**config.mk**
```make
export PLATFORM = asap7
export DESIGN_NAME = i2c_tx_fifo
export DESIGN_NICKNAME = d
export VERILOG_FILES = /design/src/rtl/i2c_pkg.sv /design/src/rtl/i2c_tx_fifo.sv
export SDC_FILE = /design/constraint.sdc
export NUM_CORES = 1
export LEC_CHECK = 0
export BUFFER_PORTS_ARGS = -buffer_cell BUFx2_ASAP7_75t_R
export CAP_MARGIN = 30
export CELL_PAD_IN_SITES_DETAIL_PLACEMENT = 1
export CELL_PAD_IN_SITES_GLOBAL_PLACEMENT = 2
export CORE_MARGIN = 1
export CORE_UTILIZATION = 38
export CORNER = TC
export DETAILED_ROUTE_END_ITERATION = 6
export PLACE_DENSITY = 0.76
export REMOVE_ABC_BUFFERS = 1
export SLEW_MARGIN = 10
export SYNTH_ARGS = -nofsm -noshare
export SYNTH_HDL_FRONTEND = slang
export SYNTH_SLANG_ARGS = --single-unit
```
**constraint.sdc**
```tcl
# times in ps, capacitances in fF
create_clock -name Clk -period 270 [get_ports Clk]
set_input_delay 0 -clock Clk [delete_from_list [all_inputs] [get_ports Clk]]
set_output_delay 0 -clock Clk [all_outputs]
set_load 0.5 [all_outputs]
```
**src/rtl/i2c_pkg.sv**
```systemverilog
// rtl/i2c_pkg.sv - shared defaults and clog2 helper for the I2C transmit path
package i2c_pkg;

  localparam int I2C_FIFO_DEPTH = 16;
  localparam int I2C_FIFO_WIDTH = 8;

  // Smallest n with 2**n >= value; used for pointer and level widths.
  function automatic int clog2(input int value);
    int result;
    result = 0;
    for (int i = 0; i < 31; i++) begin
      if ((1 << i) < value) begin
        result = i + 1;
      end
    end
    return result;
  endfunction

endpackage

```
**src/rtl/i2c_tx_fifo.sv**
```systemverilog
// rtl/i2c_tx_fifo.sv - first-word-fall-through transmit FIFO for an I2C master; macro I2C_TX_FIFO_LEVEL_EN adds the Level port
module i2c_tx_fifo
  import i2c_pkg::*;
#(
  parameter int DEPTH = I2C_FIFO_DEPTH,
  parameter int WIDTH = I2C_FIFO_WIDTH
) (
  input  logic                  Clk,
  input  logic                  Rst_n,
  input  logic                  Wr_En,
  input  logic [WIDTH-1:0]      Wr_Data,
  input  logic                  Flush,
  input  logic                  Buff_Next,
  output logic [WIDTH-1:0]      Data_Tx,
  output logic                  Full,
  output logic                  Empty,
  output logic                  Overflow,
`ifdef I2C_TX_FIFO_LEVEL_EN
  output logic                  Underflow,
  output logic [clog2(DEPTH):0] Level
`else
  output logic                  Underflow
`endif
);

  localparam int AW = clog2(DEPTH);
  localparam logic [AW:0] PTR_ONE = {{AW{1'b0}}, 1'b1};

  logic [WIDTH-1:0] mem_q [DEPTH];

  logic [AW:0] wr_ptr_q, wr_ptr_d;
  logic [AW:0] rd_ptr_q, rd_ptr_d;
  logic        overflow_q, overflow_d;
  logic        underflow_q, underflow_d;
  logic        bn_q;
  logic        armed_q, armed_d;

  logic        empty;
  logic        full;
  logic        pop_edge;
  logic        pop_ok;
  logic        push_ok;

  // Status decode, Buff_Next edge detection and pointer/flag next state.
  // armed_q keeps a Buff_Next held high through reset from counting as a
  // pop until it has been seen low at least once afterwards.
  always_comb begin
    empty       = (wr_ptr_q == rd_ptr_q);
    full        = (wr_ptr_q[AW] != rd_ptr_q[AW]) &&
                  (wr_ptr_q[AW-1:0] == rd_ptr_q[AW-1:0]);
    pop_edge    = Buff_Next && !bn_q && armed_q;
    pop_ok      = pop_edge && !empty;
    push_ok     = Wr_En && (!full || pop_ok);

    wr_ptr_d    = wr_ptr_q;
    rd_ptr_d    = rd_ptr_q;
    overflow_d  = overflow_q;
    underflow_d = underflow_q;
    armed_d     = armed_q || !Buff_Next;

    if (Flush) begin
      wr_ptr_d    = '0;
      rd_ptr_d    = '0;
      overflow_d  = 1'b0;
      underflow_d = 1'b0;
    end else begin
      if (push_ok) begin
        wr_ptr_d = wr_ptr_q + PTR_ONE;
      end
      if (pop_ok) begin
        rd_ptr_d = rd_ptr_q + PTR_ONE;
      end
      if (Wr_En && full && !pop_ok) begin
        overflow_d = 1'b1;
      end
      if (pop_edge && empty) begin
        underflow_d = 1'b1;
      end
    end
  end

  // Control state register with synchronous active-low reset.
  always_ff @(posedge Clk) begin
    if (!Rst_n) begin
      wr_ptr_q    <= '0;
      rd_ptr_q    <= '0;
      overflow_q  <= 1'b0;
      underflow_q <= 1'b0;
      bn_q        <= 1'b0;
      armed_q     <= 1'b0;
    end else begin
      wr_ptr_q    <= wr_ptr_d;
      rd_ptr_q    <= rd_ptr_d;
      overflow_q  <= overflow_d;
      underflow_q <= underflow_d;
      bn_q        <= Buff_Next;
      armed_q     <= armed_d;
    end
  end

  // Storage array; contents survive reset, only the pointers are cleared.
  always_ff @(posedge Clk) begin
    if (Rst_n && !Flush && push_ok) begin
      mem_q[wr_ptr_q[AW-1:0]] <= Wr_Data;
    end
  end

  assign Data_Tx   = empty ? '0 : mem_q[rd_ptr_q[AW-1:0]];
  assign Full      = full;
  assign Empty     = empty;
  assign Overflow  = overflow_q;
  assign Underflow = underflow_q;

`ifdef I2C_TX_FIFO_LEVEL_EN
  assign Level = wr_ptr_q - rd_ptr_q;
`endif

endmodule

```
==> metrics, run 1 <==
most frequent CP cell BUFx12f; die area 342.0 um2; Avg Inst Size Synth 0.1278 um2; Worst Setup Slack, final -93.54 ps; GPL Wtd Cong 0.5709; most frequent cells in the layout DFFHQNx1, OA21x2, NAND2x1; level count of the clock H-tree 4; Clk Latency, worst-skew pair 87 ps; fin. max-slew vios 0; Arr. time, crit path 364 ps; number of port buffers 24; Worst setup SP type flip-flop; fin crit share 1.346; final net count 941; ys flop type DFFHQNx1; DR vias 7641; WHS Endpoint armed_q$_SDFF_PN0_; reg-to-reg setup timing slack -26 ps; largest fanout on the critical path 22; CTS Sinks 146; clock tree from TritonCTS built; PwrDens 12740 nW/um2; global-route wire length before repair ~3900 um; grt ovf 0; critical-path cell list BUFx12f -> BUFx12f -> NAND2x1 -> OA211x2 -> OR4x1 -> OA21x2 -> BUFx2; clock buffer depth 2; Tmin final around 360 ps; crit path capture type primary output; CP Class reg -> out; final setup vio count 140; Die Span X approximately 18 um; routed len/inst 2.534 um; Worst Path Buf+Inv 3; Placement Setup Slack -24.16 ps; CTS Root Cell BUFx4; hold path cells 7; clk_skew 7.160 ps; max_slew headroom 0.7611; Slew @ Worst Pin 76.45 ps; Worst Path Required 270 ps; mapped cell area 103.4 um2; RSZ-0062 raised after global routing yes; DIE HEIGHT 18.49 um; LEAKAGE between 150 and 200 nW; fraction of layout cells with a size suffix above 1 0.5345; Ys Warns 1; hold crit path type in -> reg; commonest non-fill, non-tap cell in the layout DFFHQNx1; DRC violations left 0; Vias/cell a little over 7; crit path max-delay cell type DFFHQNx3; Final ANT Viol Nets 0; core footprint 265.9 um2; register area share after synthesis 0.4119; outcome finished with violations; max-cap viol count 0; Final Util 0.4911; R2R depth 9; max frequency 2751 MHz; synthesis-to-layout area growth 26.35%; Rows 60; global-route usage over all layers 0.09113; post-synthesis cell count 809; CP max stage delay 74 ps; min-delay src Buff_Next; DRT Wirelength 2689 um; total power 1.664 mW; Synth async-reset ratio 0; largest net degree at the start of global routing 29; Hold Slack around 6.5 ps; CP top delay family flip-flops; Reg-to-Reg End mem_q[8][7]$_DFFE_PP_; starting DRC count in detailed routing 127; WP depth 7; DP HPWL 1625 um; final setup TNS -2564 ps; final hold viol count 0; 1st-pass router iterations 4; CTS clk-pin slew, worst paths 17 ps; Antenna diodes 0; reg-to-reg critical path startpoint rd_ptr_q[0]$_SDFFE_PP0P_; maximum vdd ir drop 6.711 mV; Ports 25; Initial Utilization 0.3887; synth unique cells 32; cts bufs inserted 17; vias in the first global route approximately 7200; failing checks setup timing; Synth Register Bits 146
==> layout make-up <==
cell class	instances	area [um2]
sequential	146	42.60
clock inverter	4	0.4082
inverter	87	3.922
multi-input combinational	516	56.40
clock buffer	28	6.430
timing repair buffer	160	17.34
tap	120	3.499
fill	1675	135.3
==> registers in the layout, summed over array words and instances, names as in the netlist, named ones only <==
signal	cells
Overflow	1
Underflow	1
armed_q	1
bn_q	1
mem_q	128
rd_ptr_q	5
wr_ptr_q	5
==> timing repair <==
item | CTS | global route
setup buffers | 12 | 14
endpoints found under the hold margin | 146 | 2
hold buffers | 46 | 1
gates cloned | 8 | 8
resized for setup | 43 | 107
setup endpoints to repair | 112 | 144
pin swaps | 11 | 29
==> cell families (layout without fill, tap and decap cells) <==
logic type | count (synthesis) | count (layout) | synth area share
AND/OR/NAND/NOR | 277 | 277 | 0.2439
buffers and inverters | 147 | 279 | 0.08690
AO/OA/AOI/OAI | 232 | 232 | 0.2462
flip-flops | 146 | 146 | 0.4119
XOR/XNOR | 7 | 7 | 0.01114
==> worst register-to-register path, stage delays in order (launching register included) <==
cell	delay (ps)
DFFHQNx1	62
XNOR2x1	30
BUFx3	22
AND5x2	43
BUFx6f	24
BUFx6f	15
AO211x2	35
BUFx12f	27
NAND2x2	11
OA21x2	17
==> metrics by stage <==
step | cell area (um2) | cells
finish | 130.6 | 1061
global route | 130.6 | 1061
CTS | 123.1 | 1042
detailed placement | 109.3 | 944
global placement | 109.3 | 944
floorplan | 98.25 | 749
==> cell usage after synthesis, types with 2 or more instances <==
library cell | n | area [um2]
BUFx6f | 6 | 0.8748
OA21x2 | 129 | 13.17
BUFx2 | 34 | 2.479
NAND2x1 | 171 | 14.96
AND4x2 | 2 | 0.2333
OAI21x1 | 5 | 0.5832
OR2x2 | 5 | 0.4374
OR5x1 | 6 | 0.6998
AO211x2 | 7 | 1.633
OR4x1 | 21 | 2.143
XOR2x2 | 2 | 0.3208
AND3x2 | 2 | 0.2041
AND3x1 | 21 | 1.837
INVx1 | 86 | 3.762
DFFHQNx1 | 146 | 42.57
NOR2x1 | 4 | 0.3499
AND2x2 | 8 | 0.6998
OA211x2 | 63 | 7.348
BUFx3 | 20 | 1.750
XNOR2x2 | 3 | 0.4811
AOI21x1 | 4 | 0.4666
AO21x1 | 22 | 1.925
OR3x1 | 32 | 2.799
XNOR2x1 | 2 | 0.3499
==> report_power, final <==
group	total, mW	internal (mW)	switching, mW	leakage (nW)
registers	0.715	0.684	0.0311	31.9
clock network	0.786	0.512	0.274	10.3
logic	0.162	0.0957	0.0664	108
==> per-layer routing <==
metal / wire [um] / GRT usage / vias up
M1: - / - / 2954
M2: 1132 / 0.2151 / 4393
M3: 1373 / 0.1898 / 267
M4: 152 / 0.02122 / 27
M5: 31 / 0.01543 / 0
M6: 0 / 0 / 0
M7: 0 / 0 / -
==> worst max path at each step <==
stage	start	endpoint	slack, ps
2_1_floorplan	flip-flop	Data_Tx[4]	-491
3_3_place_gp	rd_ptr_q[1]$_SDFFE_PP0P_	mem_q[2][2]$_DFFE_PP_	-20
3_5_place_dp	rd_ptr_q[2]$_SDFFE_PP0P_	mem_q[2][1]$_DFFE_PP_	-24
4_1_cts	flip-flop	Data_Tx[1]	-89
5_1_grt	flip-flop	Data_Tx[1]	-101
6_report	flip-flop	Data_Tx[1]	-94
Power figures use the tool's default switching activity.
==> run 2, diff against run 1 <==
ABC_AREA = 1   (was not set)
CORE_UTILIZATION = 40   (was 38)
HOLD_SLACK_MARGIN = 15.0   (was not set)
PLACE_DENSITY = 0.77   (was 0.76)
==> run 2 against run 1 <==
- the flow still finishes with violations (setup timing)
- final cell count grew 24%
- die area grew 35%
- wire length grew 31%
- non-clock buffer count grew 37
- largest power group is now sequential cells
- worst setup slack gained 15 ps
- maximum frequency grew 4.4%
- synthesized area grew 47%
- sequential share of layout area shrank 9.0 points
- sequential cell count is the same
- critical endpoint is now Data_Tx[4]
==> metrics, run 2 <==
Placement Setup Slack -24.85 ps; synthesis-to-layout area growth 18.50%; most frequent cells in the layout AO21x1, INVx1, DFFHQNx1; count leader, synth AO21x1; wire length on M2 between 1000 and 1500 um; DRT Wirelength about 3500 um; final net count 1175; Die Span X 21.49 um; M4 wire len just over 200 um; max_slew headroom 0.3359; Avg Inst Size Synth 0.1460 um2; mapped cell area 152.0 um2; max frequency 2873 MHz; PwrDens 8842 nW/um2; fin. max-slew vios 0; DR vias 9356; final setup TNS -4502 ps; cts bufs inserted 17; CTS clk-pin slew, worst paths 16 ps; Clk Latency, worst-skew pair between 80 and 90 ps; maximum vdd ir drop 4.579 mV; Worst Setup Slack, final -78.07 ps; Initial Utilization 0.4079; vias in the first global route 9113; fin area 180.1 um2; CTS Root Cell BUFx4; Synth Register Bits 146; hold crit path type in -> reg; commonest non-fill, non-tap cell in the layout AO21x1; R2R depth 9; DP HPWL 2045 um; synth top area cells DFFHQNx1, NAND3x2, AO21x1; crit path capture type primary output; 1st-pass router iterations 4; max reg flops roughly 130; Worst setup SP type flip-flop; max-cap viol count 0; synth unique cells 28; Hold Slack 21.30 ps; Ys Warns 1; number of port buffers 24; M3 wire len 1852 um; grt ovf 0; routed len/inst ~2.7 um; Rows 71; Fillers 2161; register area share after synthesis 0.2801; global-route wire length before repair 5376 um; DRC violations left 0; Vias/cell 7.104; post-synth top area share 0.2801; largest fanout on the critical path 31; GPL Wtd Cong 0.5459; Tmin final 348.1 ps; final hold viol count 0; clk_skew between 4 and 5 ps; die area approximately 460 um2; Final Util 0.4833; ys flop type DFFHQNx1; highest routed layer M5; fraction of layout cells with a size suffix above 1 0.4153; CP Class reg -> out; Arr. time, crit path around 350 ps; starting DRC count in detailed routing around 170; largest net degree at the start of global routing 35; fin crit share 1.289; Synth async-reset ratio 0; core footprint 372.7 um2; clock tree from TritonCTS built; failing checks setup timing; Antenna diodes 0; CTS Sinks between 100 and 150; hold path cells 7; Final ANT Viol Nets 0; Yosys top cell by area DFFHQNx1; Ports 25; Worst Path Required ~270 ps; outcome finished with violations; global-route usage over all layers 0.09653; post-synthesis cell count around 1000; DIE HEIGHT approximately 21 um; Area after DPL 159.5 um2; level count of the clock H-tree 4; Post-synth top cells AO21x1, INVx1, DFFHQNx1; Slew @ Worst Pin between 200 and 250 ps; final setup vio count about 140; RSZ-0062 raised after global routing yes; LEAKAGE 192.7 nW; clock buffer depth 2
## run 2: cell count changes after synthesis, sizes merged, moves of 35 or more
cell / before / now
AO21: 22 / 182
NAND3: 1 / 133
OA21: 129 / 2
OAI21: 5 / 132
INV: 87 / 154
OA211: 63 / 0
NAND2: 172 / 133
BUF: 60 / 95
## run 2: worst paths after layout
check	startpoint	endpoint	slack, ps
worst max-delay path	flip-flop	Data_Tx[4]	-78
worst min-delay path	Wr_Data[6]	mem_q[15][6]$_DFFE_PP_	21
worst max register to register	rd_ptr_q[2]$_SDFFE_PP0P_	mem_q[1][0]$_DFFE_PP_	-39
worst min register to register	mem_q[8][2]$_DFFE_PP_	mem_q[8][2]$_DFFE_PP_	63
## run 2: final cells by class
type                    count  area (um2)  area share
inverters                 154       6.867     0.03813
well taps                 142       4.141     0.02299
multi-input cells         646       94.39      0.5240
clock buffers              25       5.118     0.02841
repair buffers            197       26.35      0.1463
clock inverters             7      0.6707    0.003723
flip-flops and latches    146       42.59      0.2364
## run 2: worst max-delay path: stages, from the launching register on
cell	delay [ps]
DFFHQNx2	76
BUFx6f	38
AO21x1	31
AO21x1	22
AO21x1	22
AO21x1	24
AOI21x1	14
BUFx2	21
## run 2: per-layer routing
layer	vias to the layer above	track usage
M5	0	0.01108
M6	0	0
M3	320	0.2096
M7	-	0
M1	3496	-
M4	25	0.01800
M2	5515	0.2264
## run 2: through the flow
step           total power, mW  std cells
2_1_floorplan           0.8356        946
3_3_place_gp            0.8990       1194
3_5_place_dp            0.9006       1194
4_1_cts                  1.596       1316
5_1_grt                  1.631       1317
6_report                 1.593       1317
## run 2: logic make-up after synthesis
family / after synthesis / synth area share
compound gates: 329 / 0.2183
simple gates: 307 / 0.3786
buf+inv: 249 / 0.1124
flops: 146 / 0.2801
xor+xnor: 10 / 0.01055
## run 2: timing repair
item | CTS | global route
hold endpoints to repair | 146 | 2
pin swaps | 115 | 106
cloned | 20 | 0
setup endpoints to repair | 138 | 145
gates resized for setup | 83 | 36
setup buffers | 29 | 11
hold buffers | 43 | 2
## run 2: where the power goes
part	leakage, nW	internal (mW)	total [mW]	switching, mW
combinational	152	0.0909	0.214	0.123
sequential	32.2	0.680	0.693	0.0127
clock	8.48	0.407	0.687	0.280
